## src/rtl/slave_port.sv

```systemverilog
// slave_port: serial-bus slave endpoint; deserialises address/data frames and performs one
// access on a local parallel memory port. Optional read timeout: define SLAVE_RD_TIMEOUT_EN.
module slave_port #(
  parameter int ADDR_WIDTH = 12,
  parameter int DATA_WIDTH = 8,
  parameter int RD_TIMEOUT = 16
) (
  input  logic                  clk,
  input  logic                  rstn,
  input  logic                  swdata,
  input  logic                  smode,
  input  logic                  mvalid,
  output logic                  srdata,
  output logic                  svalid,
  output logic                  sready,
  output logic [ADDR_WIDTH-1:0] smemaddr,
  output logic [DATA_WIDTH-1:0] smemwdata,
  output logic                  smemwen,
  output logic                  smemren,
  input  logic [DATA_WIDTH-1:0] smemrdata,
  input  logic                  smemrvalid
);

  // state | meaning
  // IDLE  | waiting for the first frame bit
  // ADDR  | shifting in address bits 1..ADDR_WIDTH-1
  // WDATA | shifting in write data bits
  // WRITE | one-cycle memory write strobe
  // READ  | one-cycle memory read request
  // RWAIT | waiting for smemrvalid (or timeout)
  // RDATA | streaming read data out, LSB first
  typedef enum logic [2:0] {IDLE, ADDR, WDATA, WRITE, READ, RWAIT, RDATA} state_e;

  localparam int MAX_LEN = (ADDR_WIDTH > DATA_WIDTH) ? ADDR_WIDTH : DATA_WIDTH;
  localparam int CNT_W   = $clog2(MAX_LEN + 1);
  localparam logic [CNT_W-1:0] ADDR_LAST = CNT_W'(ADDR_WIDTH - 1);
  localparam logic [CNT_W-1:0] DATA_LAST = CNT_W'(DATA_WIDTH - 1);
  localparam logic [CNT_W-1:0] CNT_ONE   = CNT_W'(1);

  state_e                state_q, state_d;
  logic [CNT_W-1:0]      cnt_q, cnt_d;
  logic                  mode_q, mode_d;
  logic [ADDR_WIDTH-1:0] addr_q, addr_d;
  logic [DATA_WIDTH-1:0] wdata_q, wdata_d;
  logic [DATA_WIDTH-1:0] rshift_q, rshift_d;
  logic                  srdata_q, srdata_d;
  logic                  svalid_q, svalid_d;
  logic                  sready_q, sready_d;
  logic                  wen_q, wen_d;
  logic                  ren_q, ren_d;

`ifdef SLAVE_RD_TIMEOUT_EN
  localparam int TMO_W = (RD_TIMEOUT > 1) ? $clog2(RD_TIMEOUT) : 1;
  localparam logic [TMO_W-1:0] TMO_LOAD = TMO_W'(RD_TIMEOUT - 1);
  logic [TMO_W-1:0] tmo_q, tmo_d;
`endif

  always_comb begin
    state_d  = state_q;
    cnt_d    = cnt_q;
    mode_d   = mode_q;
    addr_d   = addr_q;
    wdata_d  = wdata_q;
    rshift_d = rshift_q;
    srdata_d = 1'b0;
`ifdef SLAVE_RD_TIMEOUT_EN
    tmo_d    = tmo_q;
`endif
    unique case (state_q)
      IDLE: begin
        if (mvalid) begin
          addr_d  = {swdata, addr_q[ADDR_WIDTH-1:1]};
          mode_d  = smode;
          cnt_d   = CNT_ONE;
          state_d = ADDR;
        end
      end
      ADDR: begin
        if (mvalid) begin
          addr_d = {swdata, addr_q[ADDR_WIDTH-1:1]};
          if (cnt_q == ADDR_LAST) begin
            cnt_d   = '0;
            state_d = mode_q ? WDATA : READ;
          end else begin
            cnt_d = cnt_q + CNT_ONE;
          end
        end
      end
      WDATA: begin
        if (mvalid) begin
          wdata_d = {swdata, wdata_q[DATA_WIDTH-1:1]};
          if (cnt_q == DATA_LAST) begin
            cnt_d   = '0;
            state_d = WRITE;
          end else begin
            cnt_d = cnt_q + CNT_ONE;
          end
        end
      end
      WRITE: begin
        state_d = IDLE;
      end
      READ: begin
        state_d = RWAIT;
`ifdef SLAVE_RD_TIMEOUT_EN
        tmo_d   = TMO_LOAD;
`endif
      end
      RWAIT: begin
        // the first output bit is launched on the capture edge so svalid runs gap-free
        if (smemrvalid) begin
          srdata_d = smemrdata[0];
          rshift_d = {1'b0, smemrdata[DATA_WIDTH-1:1]};
          state_d  = RDATA;
`ifdef SLAVE_RD_TIMEOUT_EN
        end else if (tmo_q == '0) begin
          srdata_d = 1'b1;
          rshift_d = {1'b0, {(DATA_WIDTH-1){1'b1}}};
          state_d  = RDATA;
        end else begin
          tmo_d = tmo_q - TMO_W'(1);
`endif
        end
      end
      RDATA: begin
        if (cnt_q == DATA_LAST) begin
          cnt_d   = '0;
          state_d = IDLE;
        end else begin
          cnt_d    = cnt_q + CNT_ONE;
          srdata_d = rshift_q[0];
          rshift_d = {1'b0, rshift_q[DATA_WIDTH-1:1]};
        end
      end
      default: begin
        state_d = IDLE;
        cnt_d   = '0;
      end
    endcase
  end

  assign sready_d = (state_d == IDLE);
  assign svalid_d = (state_d == RDATA);
  assign wen_d    = (state_d == WRITE);
  assign ren_d    = (state_d == READ);

  always_ff @(posedge clk) begin
    if (!rstn) begin
      state_q  <= IDLE;
      cnt_q    <= '0;
      mode_q   <= 1'b0;
      addr_q   <= '0;
      wdata_q  <= '0;
      rshift_q <= '0;
      srdata_q <= 1'b0;
      svalid_q <= 1'b0;
      sready_q <= 1'b1;
      wen_q    <= 1'b0;
      ren_q    <= 1'b0;
    end else begin
      state_q  <= state_d;
      cnt_q    <= cnt_d;
      mode_q   <= mode_d;
      addr_q   <= addr_d;
      wdata_q  <= wdata_d;
      rshift_q <= rshift_d;
      srdata_q <= srdata_d;
      svalid_q <= svalid_d;
      sready_q <= sready_d;
      wen_q    <= wen_d;
      ren_q    <= ren_d;
    end
  end

`ifdef SLAVE_RD_TIMEOUT_EN
  always_ff @(posedge clk) begin
    if (!rstn) begin
      tmo_q <= '0;
    end else begin
      tmo_q <= tmo_d;
    end
  end
`endif

  assign srdata    = srdata_q;
  assign svalid    = svalid_q;
  assign sready    = sready_q;
  assign smemaddr  = addr_q;
  assign smemwdata = wdata_q;
  assign smemwen   = wen_q;
  assign smemren   = ren_q;

endmodule

```

## config.mk

```make
export PLATFORM = asap7
export DESIGN_NAME = slave_port
export DESIGN_NICKNAME = d
export VERILOG_FILES = /design/src/rtl/slave_port.sv
export SDC_FILE = /design/constraint.sdc
export NUM_CORES = 1
export LEC_CHECK = 0
export BUFFER_PORTS_ARGS = -buffer_cell BUFx2_ASAP7_75t_R
export CAP_MARGIN = 5
export CELL_PAD_IN_SITES_DETAIL_PLACEMENT = 1
export CELL_PAD_IN_SITES_GLOBAL_PLACEMENT = 2
export CORE_ASPECT_RATIO = 0.8
export CORE_MARGIN = 2
export CORE_UTILIZATION = 32
export CORNER = WC
export CTS_CLUSTER_DIAMETER = 25
export DETAILED_ROUTE_END_ITERATION = 8
export PLACE_DENSITY = 0.87
export SETUP_SLACK_MARGIN = 15.0
export SKIP_LAST_GASP = 1
export SLEW_MARGIN = 40
export SYNTH_ARGS = -nofsm -noshare
export SYNTH_HDL_FRONTEND = slang
export SYNTH_SLANG_ARGS = --single-unit
```

## constraint.sdc

```tcl
# times in ps, capacitances in fF
create_clock -name clk -period 400 [get_ports clk]
set_clock_uncertainty 5 [all_clocks]
set_input_delay 60 -clock clk [delete_from_list [all_inputs] [get_ports clk]]
set_output_delay 60 -clock clk [all_outputs]
set_load 1 [all_outputs]
```

## asap7_excerpts/config.mk

```make
# Excerpt of asap7/config.mk
# A value set with ?= is a default, which the design's own settings replace.
export DONT_USE_CELLS          = *x1p*_ASAP7* *xp*_ASAP7*
export DONT_USE_CELLS          += SDF* ICG*
export IO_PLACER_H             ?= M4
export IO_PLACER_V             ?= M5
export PLACE_DENSITY ?= 0.60
export MIN_ROUTING_LAYER       ?= M2
export MIN_CLK_ROUTING_LAYER   ?= M4
export MAX_ROUTING_LAYER       ?= M7
```

## asap7_excerpts/tech.lef

```lef
# Excerpt of asap7/lef/asap7_tech_1x_201209.lef
LAYER M1
  TYPE ROUTING ;
  DIRECTION VERTICAL ;
  PITCH 0.036 ;
  WIDTH 0.018 ;
END M1
LAYER M2
  TYPE ROUTING ;
  DIRECTION HORIZONTAL ;
  WIDTH 0.018 ;
  PITCH 0.045 0.036 ;
END M2
LAYER M3
  TYPE ROUTING ;
  DIRECTION VERTICAL ;
  PITCH 0.036 ;
  WIDTH 0.018 ;
END M3
LAYER M4
  TYPE ROUTING ;
  DIRECTION HORIZONTAL ;
  PITCH 0.048 ;
  WIDTH 0.024 ;
END M4
LAYER M5
  TYPE ROUTING ;
  DIRECTION VERTICAL ;
  PITCH 0.048 ;
  WIDTH 0.024 ;
END M5
LAYER M6
  TYPE ROUTING ;
  DIRECTION HORIZONTAL ;
  PITCH 0.064 ;
  WIDTH 0.032 ;
END M6
LAYER M7
  TYPE ROUTING ;
  DIRECTION VERTICAL ;
  PITCH 0.064 ;
  WIDTH 0.032 ;
  TYPE ROUTING ;
  DIRECTION VERTICAL ;
END M7
# Excerpt of asap7/lef/asap7sc7p5t_28_R_1x_220121a.lef
SITE asap7sc7p5t
  CLASS CORE ;
  SIZE 0.054 BY 0.270 ;
END asap7sc7p5t
```

## asap7_excerpts/setRC.tcl

```tcl
# Excerpt of asap7/setRC.tcl
# kohm/um and fF/um, for estimates until the routed wires are extracted.
set_layer_rc -layer M2 -resistance 4.62311E-02 -capacitance 1.84542E-01
set_layer_rc -layer M3 -resistance 3.63251E-02 -capacitance 1.53955E-01
set_layer_rc -layer M4 -resistance 2.03083E-02 -capacitance 1.89434E-01
set_layer_rc -layer M5 -resistance 1.93005E-02 -capacitance 1.71593E-01
set_layer_rc -layer M6 -resistance 1.18619E-02 -capacitance 1.76146E-01
set_layer_rc -layer M7 -resistance 1.25311E-02 -capacitance 1.47030E-01
set_wire_rc -signal -resistance 3.23151E-02 -capacitance 1.73323E-01
set_wire_rc -clock -resistance 5.13971E-02 -capacitance 1.44549E-01
```

## asap7_excerpts/cells.lib

```liberty
/* An excerpt, not the whole library; the values are those that the flow read. Cells: for some kinds
   of gate, the type with the most total area after synthesis of the first run. Some cells of the
   worst setup path after layout of the first run are included. Some of that path's arcs have their
   delay table, with only the index points near the path's slews and loads. Where several tables fit
   an arc's edges, the slowest sets its delay; tables that set no delay on this path are left out.
   Further tables are examples, with their first few index points only. All files have the units and
   conditions of the first. Everything else is left out. */
/* asap7/lib/NLDM/asap7sc7p5t_INVBUF_RVT_SS_nldm_220122.lib.gz */
library (asap7sc7p5t_INVBUF_RVT_SS_nldm_211120) {
  delay_model : table_lookup;
  capacitive_load_unit (1,ff);
  leakage_power_unit : "1pW";
  time_unit : "1ps";
  voltage_unit : "1V";
  nom_temperature : 100;
  nom_voltage : 0.63;
  operating_conditions (PVT_0P63V_100C) {
    process : 1;
    temperature : 100;
    voltage : 0.63;
  }
  lu_table_template (delay_template_7x7_x1) {
    variable_1 : input_net_transition;
    variable_2 : total_output_net_capacitance;
  }
  cell (BUFx2_ASAP7_75t_R) {
    area : 0.0729;
    leakage_power () {
      value : 1885.9;
    }
    pin (Y) {
      direction : output;
      function : "A";
      max_capacitance : 92.16;
    }
    pin (A) {
      direction : input;
      capacitance : 0.5065;
    }
  }
  cell (BUFx5_ASAP7_75t_R) {
    area : 0.11664;
    pin (Y) {
      direction : output;
      function : "A";
      max_capacitance : 184.32;
      timing () {
        related_pin : "A";
        timing_sense : positive_unate;
        timing_type : combinational;
        cell_rise (delay_template_7x7_x1) {
          index_1 ("40, 80");
          index_2 ("11.52, 23.04");
          values ( \
            "54.3729, 69.5564", \
            "66.8508, 82.1981" \
          );
        }
      }
    }
    pin (A) {
      direction : input;
      capacitance : 0.587514;
    }
  }
  cell (INVx1_ASAP7_75t_R) {
    area : 0.04374;
    leakage_power () {
      value : 707.158;
    }
    pin (Y) {
      direction : output;
      function : "!A";
      max_capacitance : 46.08;
    }
    pin (A) {
      direction : input;
      capacitance : 0.578766;
    }
  }
}
/* asap7/lib/NLDM/asap7sc7p5t_OA_RVT_SS_nldm_211120.lib.gz */
library (asap7sc7p5t_OA_RVT_SS_nldm_211120) {
  lu_table_template (delay_template_7x7_x1) {
    variable_1 : input_net_transition;
    variable_2 : total_output_net_capacitance;
  }
  power_lut_template (power_template_7x7_x1) {
    variable_1 : input_transition_time;
    variable_2 : total_output_net_capacitance;
  }
  cell (OA211x2_ASAP7_75t_R) {
    area : 0.11664;
    leakage_power () {
      value : 2244.72;
    }
    pin (Y) {
      direction : output;
      function : "(A1 * B * C) + (A2 * B * C)";
      max_capacitance : 92.16;
      timing () {
        related_pin : "B";
        timing_sense : positive_unate;
        timing_type : combinational;
        when : "(A1 * A2 * C)";
        cell_fall (delay_template_7x7_x1) {
          index_1 ("5, 10, 20");
          index_2 ("1.44, 2.88");
          values ( \
            "52.6754, 58.8834", \
            "54.3689, 60.5942", \
            "57.5715, 63.7942" \
          );
        }
      }
      internal_power () {
        related_pin : "C";
        when : "(!A1 * A2 * B)";
        rise_power (power_template_7x7_x1) {
          index_1 ("5, 10, 20");
          index_2 ("1.44, 2.88");
          values ( \
            "0.144204, 0.147983", \
            "0.143526, 0.147316", \
            "0.142332, 0.146423" \
          );
        }
      }
    }
    pin (A1) {
      direction : input;
      capacitance : 0.452518;
    }
    pin (A2) {
      direction : input;
      capacitance : 0.481403;
    }
    pin (B) {
      direction : input;
      capacitance : 0.364942;
    }
    pin (C) {
      direction : input;
      capacitance : 0.375156;
    }
  }
}
/* asap7/lib/NLDM/asap7sc7p5t_SEQ_RVT_SS_nldm_220123.lib */
library (asap7sc7p5t_SEQ_RVT_SS_nldm_220123) {
  lu_table_template (delay_template_7x7) {
    variable_1 : input_net_transition;
    variable_2 : total_output_net_capacitance;
  }
  power_lut_template (passive_power_template_7x1) {
    variable_1 : input_transition_time;
  }
  cell (DFFHQNx1_ASAP7_75t_R) {
    area : 0.2916;
    leakage_power () {
      value : 3148.24;
    }
    pin (QN) {
      direction : output;
      function : "IQN";
      max_capacitance : 46.08;
      timing () {
        related_pin : "CLK";
        timing_sense : non_unate;
        timing_type : rising_edge;
        cell_rise (delay_template_7x7) {
          index_1 ("20, 40");
          index_2 ("2.88, 5.76, 11.52");
          values ( \
            "94.5251, 115.641, 153.635", \
            "101.323, 122.435, 160.434" \
          );
        }
      }
    }
    pin (CLK) {
      direction : input;
      capacitance : 0.446638;
      internal_power () {
        when : "(!D * !QN)";
        fall_power (passive_power_template_7x1) {
          index_1 ("5, 10");
          values ( \
            "0.451302, 0.449199" \
          );
        }
      }
    }
    pin (D) {
      direction : input;
      capacitance : 0.524726;
    }
    ff (IQN,IQNN) {
      clocked_on : "CLK";
      next_state : "!D";
    }
  }
}
/* asap7/lib/NLDM/asap7sc7p5t_SIMPLE_RVT_SS_nldm_211120.lib.gz */
library (asap7sc7p5t_SIMPLE_RVT_SS_nldm_211120) {
  lu_table_template (delay_template_7x7_x1) {
    variable_1 : input_net_transition;
    variable_2 : total_output_net_capacitance;
  }
  cell (AND2x2_ASAP7_75t_R) {
    area : 0.08748;
    pin (Y) {
      direction : output;
      function : "(A * B)";
      max_capacitance : 92.16;
      timing () {
        related_pin : "A";
        timing_sense : positive_unate;
        timing_type : combinational;
        cell_rise (delay_template_7x7_x1) {
          index_1 ("80, 160, 320");
          index_2 ("1.44, 2.88");
          values ( \
            "44.7784, 50.621", \
            "55.4536, 61.563", \
            "69.5772, 76.2501" \
          );
        }
      }
    }
    pin (A) {
      direction : input;
      capacitance : 0.447496;
    }
    pin (B) {
      direction : input;
      capacitance : 0.490388;
    }
  }
  cell (AND3x1_ASAP7_75t_R) {
    area : 0.08748;
    pin (Y) {
      direction : output;
      function : "(A * B * C)";
      max_capacitance : 46.08;
      timing () {
        related_pin : "C";
        timing_sense : positive_unate;
        timing_type : combinational;
        cell_rise (delay_template_7x7_x1) {
          index_1 ("5, 10, 20");
          index_2 ("2.88, 5.76");
          values ( \
            "50.325, 69.287", \
            "51.5243, 70.4893", \
            "53.571, 72.5493" \
          );
        }
      }
    }
    pin (A) {
      direction : input;
      capacitance : 0.548668;
    }
    pin (B) {
      direction : input;
      capacitance : 0.511133;
    }
    pin (C) {
      direction : input;
      capacitance : 0.510343;
    }
  }
  cell (NAND2x1_ASAP7_75t_R) {
    area : 0.08748;
    leakage_power () {
      value : 1019.9;
    }
    pin (Y) {
      direction : output;
      function : "(!A) + (!B)";
      max_capacitance : 46.08;
      timing () {
        related_pin : "B";
        timing_sense : negative_unate;
        timing_type : combinational;
        cell_fall (delay_template_7x7_x1) {
          index_1 ("20, 40, 80, 160");
          index_2 ("0.72, 1.44");
          values ( \
            "13.6523, 17.3212", \
            "17.6222, 22.6604", \
            "22.5577, 29.4689", \
            "28.3729, 38.0318" \
          );
        }
      }
    }
    pin (A) {
      direction : input;
      capacitance : 0.924899;
    }
    pin (B) {
      direction : input;
      capacitance : 0.924444;
    }
  }
}
```

Use of the excerpt's cells after synthesis of the first run
Instances and area: DFFHQNx1 (count 40, area 11.664 um^2); OA211x2 (count 30, area 3.499 um^2); NAND2x1 (count 32, area 2.799 um^2); BUFx2 (count 37, area 2.697 um^2); INVx1 (count 36, area 1.575 um^2); AND3x1 (count 10, area 0.875 um^2); AND2x2 (count 6, area 0.525 um^2); BUFx5 (count 1, area 0.117 um^2); other types (18) (count 57, area 6.182 um^2); total (count 249, area 29.933 um^2).

Worst setup path after layout of the first run, arc by arc
Loads are pin plus wire capacitance. Wire resistance can move a delay away from a plain table lookup.

Path kind: register to register. Clock arrival at the launching flip-flop: 78.7 ps.

Arc by arc: DFFHQNx1 (arc CLK to QN, edge in and out rise to rise, wire delay to the input 0.0 ps, input transition 33.1 ps, output load 6.14 fF, cell delay 122.2 ps); AND2x2 (arc A to Y, edge in and out rise to rise, wire delay to the input 0.8 ps, input transition 105.2 ps, output load 1.11 fF, cell delay 46.8 ps); AND3x1 (arc C to Y, edge in and out rise to rise, wire delay to the input 0.1 ps, input transition 18.4 ps, output load 2.97 fF, cell delay 53.8 ps); BUFx5 (arc A to Y, edge in and out rise to rise, wire delay to the input 0.2 ps, input transition 52.6 ps, output load 12.18 fF, cell delay 58.2 ps); NAND2x1 (arc B to Y, edge in and out rise to fall, wire delay to the input 2.4 ps, input transition 46.0 ps, output load 0.54 fF, cell delay 17.0 ps); OA211x2 (arc B to Y, edge in and out fall to fall, wire delay to the input 0.0 ps, input transition 18.2 ps, output load 0.64 fF, cell delay 53.5 ps).

Arrival: 433.7 ps. Data required time: 472.8 ps. Path slack: 39.1 ps.

==> flow_summary.json, run 1 <==
{
  "start_util_pct": 33.3,
  "crit_path_end": "smemwdata[1]$_SDFFE_PN0P_",
  "grt_start_max_net_pins": 24,
  "clk_root_buffer_cell": "BUFx4",
  "hold_viol_final": 0,
  "crit_path_end_kind": "flop",
  "place_congestion": 0.557,
  "ys_warn_count": 1,
  "rr_worst_depth": 5,
  "ir_drop_mv": 1.97,
  "reg2reg_to": "smemwdata[1]$_SDFFE_PN0P_",
  "ff2ff_setup_slack_ps": 39,
  "cts_sinks": 40,
  "startpoint": "state_q[2]$_SDFF_PN0_",
  "switchingPower_uw": 41.9,
  "routed_wl_um": 581,
  "hold_buffers": 0,
  "status": "finished clean",
  "cts_buffer_depth": 2,
  "core_um2": 89.9,
  "setup_viol": 0,
  "synth_seq_area_share_pct": 39.0,
  "synth_area_um2": 29.9,
  "fmax_mhz": 2770,
  "clk_pin_slew_worst_paths_ps": 36,
  "cts_tree": "built",
  "ctsResizeCount": 0,
  "fp.dieW_um": 14.8,
  "timing.rr.start": "state_q[2]$_SDFF_PN0_",
  "portBuffers": 38,
  "postSynth.asyncResetShare_pct": 0,
  "ys_ff_latch": 40,
  "intPower_uw": 134,
  "cellPowerDensity_nw_per_um2": 5380,
  "final.min_clock_period_ps": 361,
  "hold_path.class": "in2reg",
  "drc": 0,
  "area_growth_pct": 9.50,
  "grt_usage_pct": 3.82,
  "n_antenna_cell": 0,
  "postSynthCellCount": 249,
  "worst_ep_required_time_ps": 473,
  "avgSynthCellArea_um2": 0.120,
  "cp-start-kind": "flop",
  "rsz0062_at_grt": "false",
  "yosysUniqueCellTypes": 26,
  "power_frac_comb_pct": 12.3,
  "seqPwrFrac_pct": 55.2,
  "row_count": 31,
  "worst_path_max_delay_cell": "DFFHQNx1",
  "grt_pass1_wl_um": 936,
  "hpwl_um": 438,
  "die-area_um2": 187,
  "pin_count": 39,
  "worstPathArrival_ps": 434,
  "slew_viol_final": 0,
  "dieHeight_um": 12.7,
  "max_slew.worst_pin.slew_ps": 105,
  "p_leak_nw": 407,
  "clkPwrFrac_pct": 32.5,
  "setup_tns_ps": 0,
  "syn-num-nets": 263,
  "ys.flop_type": "DFFHQNx1",
  "wl_per_cell_um": 1.80,
  "grt_pass1_vias": 1890,
  "antenna_left": 0,
  "clock_latency_ps": 81,
  "cp_max_fo": 15,
  "switching_share_pct": 23.7,
  "numCtsBuffers": 5,
  "fin_crit_sh_pct": 90.2,
  "fin_nets": 275,
  "vias_per_cell": 6.05,
  "drt-initial-drc-count": 53,
  "vias": 1953,
  "htree_levels": 2,
  "relSlewSlack_pct": 67.1,
  "drtPass1Iterations": 4,
  "drive_above_1_share_pct": 39.5,
  "cpPeakStageDelay_ps": 122,
  "grt.overflow.total": 0,
  "final_util_pct": 36.4,
  "cp_cell_sequence": "AND2x2, AND3x1, BUFx5, NAND2x1, OA211x2",
  "whs_ps": 19.7,
  "post_cts.repair.setup_buffers": 0,
  "path_class": "reg2reg",
  "max_cap_viol_count": 0
}
## flip-flops by register name (all words and copies together) (netlist names)
register   count
cnt_q          4
mode_q         1
rshift_q       7
smemaddr      12
smemren        1
smemwdata      8
smemwen        1
srdata         1
sready         1
state_q        3
svalid         1
## worst min path at each step
| stage | startpoint | slack, ps | cells past startpoint | endpoint |
|---|---|---|---|---|
| after CTS | smode | 19 | 2 | mode_q$_SDFFE_PN0P_ |
| after floorplan | rstn | 98 | 2 | smemren$_SDFF_PN0_ |
| after global routing | smode | 16 | 2 | mode_q$_SDFFE_PN0P_ |
| after detailed placement | smemwdata[0]$_SDFFE_PN0P_ | 110 | 2 | smemwdata[0]$_SDFFE_PN0P_ |
| after global placement | smemwdata[0]$_SDFFE_PN0P_ | 110 | 2 | smemwdata[0]$_SDFFE_PN0P_ |
| final | smode | 20 | 2 | mode_q$_SDFFE_PN0P_ |
## area by class of cell
cell class,count,area [um^2]
inverter,36,1.59
timing repair buffer,50,3.88
sequential,40,11.7
clock buffer,7,0.787
tap,62,1.81
multi-input combinational,128,13.0
fill,545,57.2
## critical path: cells and delay by family (launching register included)
kind                   cells  cell delay, ps
DFF                        1             122
and+or+nand+nor            3             118
buffers and inverters      1              58
AOI/OAI and AO/OA          1              54
## cell usage in the layout, fill, tap and decap left out, types with 8 or more instances in the layout
| cell | instances |
|---|---|
| BUFx2 | 47 |
| DFFHQNx1 | 40 |
| INVx1 | 35 |
| NAND2x1 | 32 |
| OA211x2 | 30 |
| AND3x1 | 9 |
| NOR2x1 | 9 |
| AO21x1 | 8 |
| OAI21x1 | 8 |
## layer usage
metal  vias up  routed length, um  global-route usage [%]
M4          20                 73                    2.64
M5           0                 12                   0.997
M6           0                  0                       0
M1         811                  -                       -
M7           -                  0                       0
M2        1035                263                    9.38
M3          87                232                    5.96
## cells in the mapped netlist (all sizes together), types with 2 or more instances
| library cell | count | share of area (%) |
|---|---|---|
| OA21 | 5 | 1.7 |
| AOI21 | 2 | 0.78 |
| NOR2 | 9 | 2.6 |
| AND2 | 6 | 1.8 |
| AND4 | 2 | 0.68 |
| DFFHQN | 40 | 39 |
| AND5 | 2 | 0.78 |
| INV | 36 | 5.3 |
| OAI21 | 8 | 3.1 |
| BUF | 45 | 12 |
| AND3 | 10 | 2.9 |
| NAND2 | 32 | 9.4 |
| OA211 | 30 | 12 |
| OR3 | 6 | 1.8 |
| AO21 | 8 | 2.3 |
## power groups by stage
stage / logic (mW) / registers, mW / clock network [mW]
after floorplan: 0.0183 / 0.101 / 0
after global placement: 0.0217 / 0.101 / 0
after detailed placement: 0.0218 / 0.101 / 0
after CTS: 0.0219 / 0.0974 / 0.0586
after global routing: 0.0231 / 0.0975 / 0.0614
final: 0.0216 / 0.0974 / 0.0573
## cell families (layout without fill, tap and decap cells)
logic type	Yosys count	after routing	share of synthesized area (%)
buf+inv	81	93	17.5
xor+xnor	1	1	0.536
simple gates	69	69	20.6
flops	40	40	39.0
compound gates	58	58	22.4
## through the flow
step | total power, mW | std cells | worst slack (ps) | area, um^2
after global placement | 0.123 | 316 | 39.8 | 32.0
after detailed placement | 0.123 | 316 | 38.2 | 32.0
after CTS | 0.178 | 323 | 31.5 | 32.8
final | 0.176 | 323 | 39.1 | 32.8
after global routing | 0.182 | 323 | 25.0 | 32.8
after floorplan | 0.119 | 249 | -8.49 | 30.0
(Power assumes the default switching activity.)
==> run 2: changes to the inputs <==
--- a/config.mk
+++ b/config.mk
@@ -11,11 +11,11 @@
 export CELL_PAD_IN_SITES_GLOBAL_PLACEMENT = 2
 export CORE_ASPECT_RATIO = 0.8
 export CORE_MARGIN = 2
-export CORE_UTILIZATION = 32
+export CORE_UTILIZATION = 38
 export CORNER = WC
 export CTS_CLUSTER_DIAMETER = 25
 export DETAILED_ROUTE_END_ITERATION = 8
-export PLACE_DENSITY = 0.87
+export PLACE_DENSITY = 0.95
 export SETUP_SLACK_MARGIN = 15.0
 export SKIP_LAST_GASP = 1
 export SLEW_MARGIN = 40
==> constraint.sdc (replaced) <==
# times in ps, capacitances in fF
create_clock -name clk -period 430 [get_ports clk]
set_clock_uncertainty 5 [all_clocks]
set_input_delay 64.5 -clock clk [delete_from_list [all_inputs] [get_ports clk]]
set_output_delay 64.5 -clock clk [all_outputs]
set_load 1 [all_outputs]
==> run 2 against run 1 <==
Against the previous run:
- global-route usage grew 0.39 points
- fmax decreased by 6.9%
- clock power down 22%
- die area down 11%
- critical path type unchanged
- largest power group unchanged
- highest routed layer unchanged
==> flow_summary.json, run 2 (synthesized netlist as in run 1, its figures left out) <==
{
  "status": "finished clean",
  "hold_path.class": "in2reg",
  "hpwl_um": 436,
  "fmax_mhz": 2580,
  "hold_viol_final": 0,
  "rr_worst_depth": 6,
  "hold_path.startpoint": "smode",
  "clock_latency_ps": 80,
  "cp_max_fo": 12,
  "clk_pin_slew_worst_paths_ps": 59,
  "fin_crit_sh_pct": 90.2,
  "ir_drop_mv": 1.68,
  "cts_tree": "built",
  "setup_ws_ps": 42.2,
  "reg2reg_to": "rshift_q[5]$_SDFFE_PN0P_",
  "crit_path_end_kind": "flop",
  "drc": 0,
  "cp_cell_sequence": "OR3x1, OA211x2, OAI21x1, BUFx3, NAND2x1, OA211x2",
  "final.min_clock_period_ps": 388,
  "numCtsBuffers": 5,
  "pin_count": 39,
  "cts_sinks": 40,
  "max_slew.worst_pin.slew_ps": 110,
  "min_to": "mode_q$_SDFFE_PN0P_",
  "n_antenna_cell": 0,
  "place_area_um2": 31.7,
  "pre_cts_ws_ps": 53.5,
  "worst_ep_required_time_ps": 503,
  "crit_top_cell": "OA211x2",
  "dieHeight_um": 11.9,
  "mostFrequentLayoutCell": "BUFx2",
  "place_congestion": 0.550,
  "wl_per_cell_um": 1.78,
  "area_growth_pct": 7.99,
  "setup_viol": 0,
  "largest_reg_flops": 12,
  "fp.dieW_um": 13.9,
  "relSlewSlack_pct": 65.6,
  "regArea_um2": 11.7,
  "grt_pass1_wl_um": 906,
  "drtPass1Iterations": 3,
  "drt-initial-drc-count": 89,
  "grt_usage_pct": 4.21,
  "p_leak_nw": 396,
  "design_area_um2": 32.3,
  "cpPeakStageDelay_ps": 103,
  "antenna_left": 0,
  "htree_levels": 2,
  "cts_buffer_depth": 2,
  "ctsResizeCount": 0,
  "drive_above_1_share_pct": 38.7,
  "worst_path_max_delay_cell": "DFFHQNx1",
  "row_count": 28,
  "slew_viol_final": 0,
  "vias_per_cell": 6.13,
  "cellPowerDensity_nw_per_um2": 4810,
  "timing.rr.start": "cnt_q[1]$_SDFFE_PN0P_",
  "worstPathArrival_ps": 461,
  "portBuffers": 38,
  "final_util_pct": 43.5,
  "vias": 1942,
  "core_um2": 74.3,
  "path_class": "reg2reg",
  "fin_nets": 274,
  "grt.overflow.total": 0,
  "ff2ff_setup_slack_ps": 42,
  "routed_wl_um": 564,
  "fillers": 498,
  "start_util_pct": 40.3,
  "grt_pass1_vias": 1885,
  "rsz0062_at_grt": "false",
  "hold-path-cell-count": 2,
  "multi_input_area_um2": 13.0,
  "grt_start_max_net_pins": 26,
  "clk_root_buffer_cell": "BUFx2",
  "max_cap_viol_count": 0,
  "die-area_um2": 166,
  "hold_buffers": 0,
  "setup_tns_ps": 0,
  "final_cell_mix": "50 x BUFx2, 40 x DFFHQNx1, 36 x INVx1",
  "cp-start-kind": "flop",
  "post_cts.repair.setup_buffers": 0,
  "whs_ps": 22.0
}
==> run 2: cell types whose count changed in the layout (fill, tap and decap cells not counted) <==
cell    delta
INVx1      +1
BUFx5      -2
BUFx10     -1
AND3x2     -1
INVx2      -1
AND3x1     +1
BUFx3      +2
BUFx2      +3
INVx3      +1
BUFx4      -5
BUFx4f     +2
==> run 2: through the flow <==
stage	cells	power, mW
after global placement	309	0.114
after detailed placement	309	0.114
final	317	0.155
after floorplan	249	0.111
after global routing	317	0.161
after CTS	317	0.157
==> run 2: worst max-delay path, delay by kind of cell (launching register included) <==
kind	cells	cell delay [ps]
and+or+nand+nor	2	80
buffers and inverters	1	53
AOI/OAI and AO/OA	3	144
DFF	1	103
==> run 2: power by group <==
group	internal [mW]	leakage (nW)	switching, mW
clock network	0.0167	9.55	0.0282
registers	0.0887	105	0.00148
logic	0.00992	281	0.0100
total	0.115	396	0.0397
==> run 2: cell type report <==
type,instances,area share (%)
multi-input cells,128,40.3
flip-flops and latches,40,36.1
repair buffers,49,11.6
well taps,56,5.05
inverters,36,4.87
clock buffers,7,1.85
clock inverters,1,0.226
==> run 2: how the worst max path moves through the flow <==
stage	from	endpoint	slack, ps	depth (start not counted)
after global placement	cnt_q[1]$_SDFFE_PN0P_	rshift_q[3]$_SDFFE_PN0P_	58	6
after detailed placement	cnt_q[1]$_SDFFE_PN0P_	rshift_q[0]$_SDFFE_PN0P_	53	6
after CTS	cnt_q[1]$_SDFFE_PN0P_	rshift_q[5]$_SDFFE_PN0P_	44	6
final	cnt_q[1]$_SDFFE_PN0P_	rshift_q[5]$_SDFFE_PN0P_	42	6
after floorplan	cnt_q[2]$_SDFFE_PN0P_	rshift_q[4]$_SDFFE_PN0P_	18	7
after global routing	cnt_q[1]$_SDFFE_PN0P_	rshift_q[5]$_SDFFE_PN0P_	25	6
==> run 2: routing by layer <==
metal	up-vias	routed length, um	track usage [%]
M4	22	63	2.85
M2	1019	253	9.59
M5	0	20	1.31
M3	91	226	6.95
M7	-	0	0
M1	810	-	-
M6	0	0	0
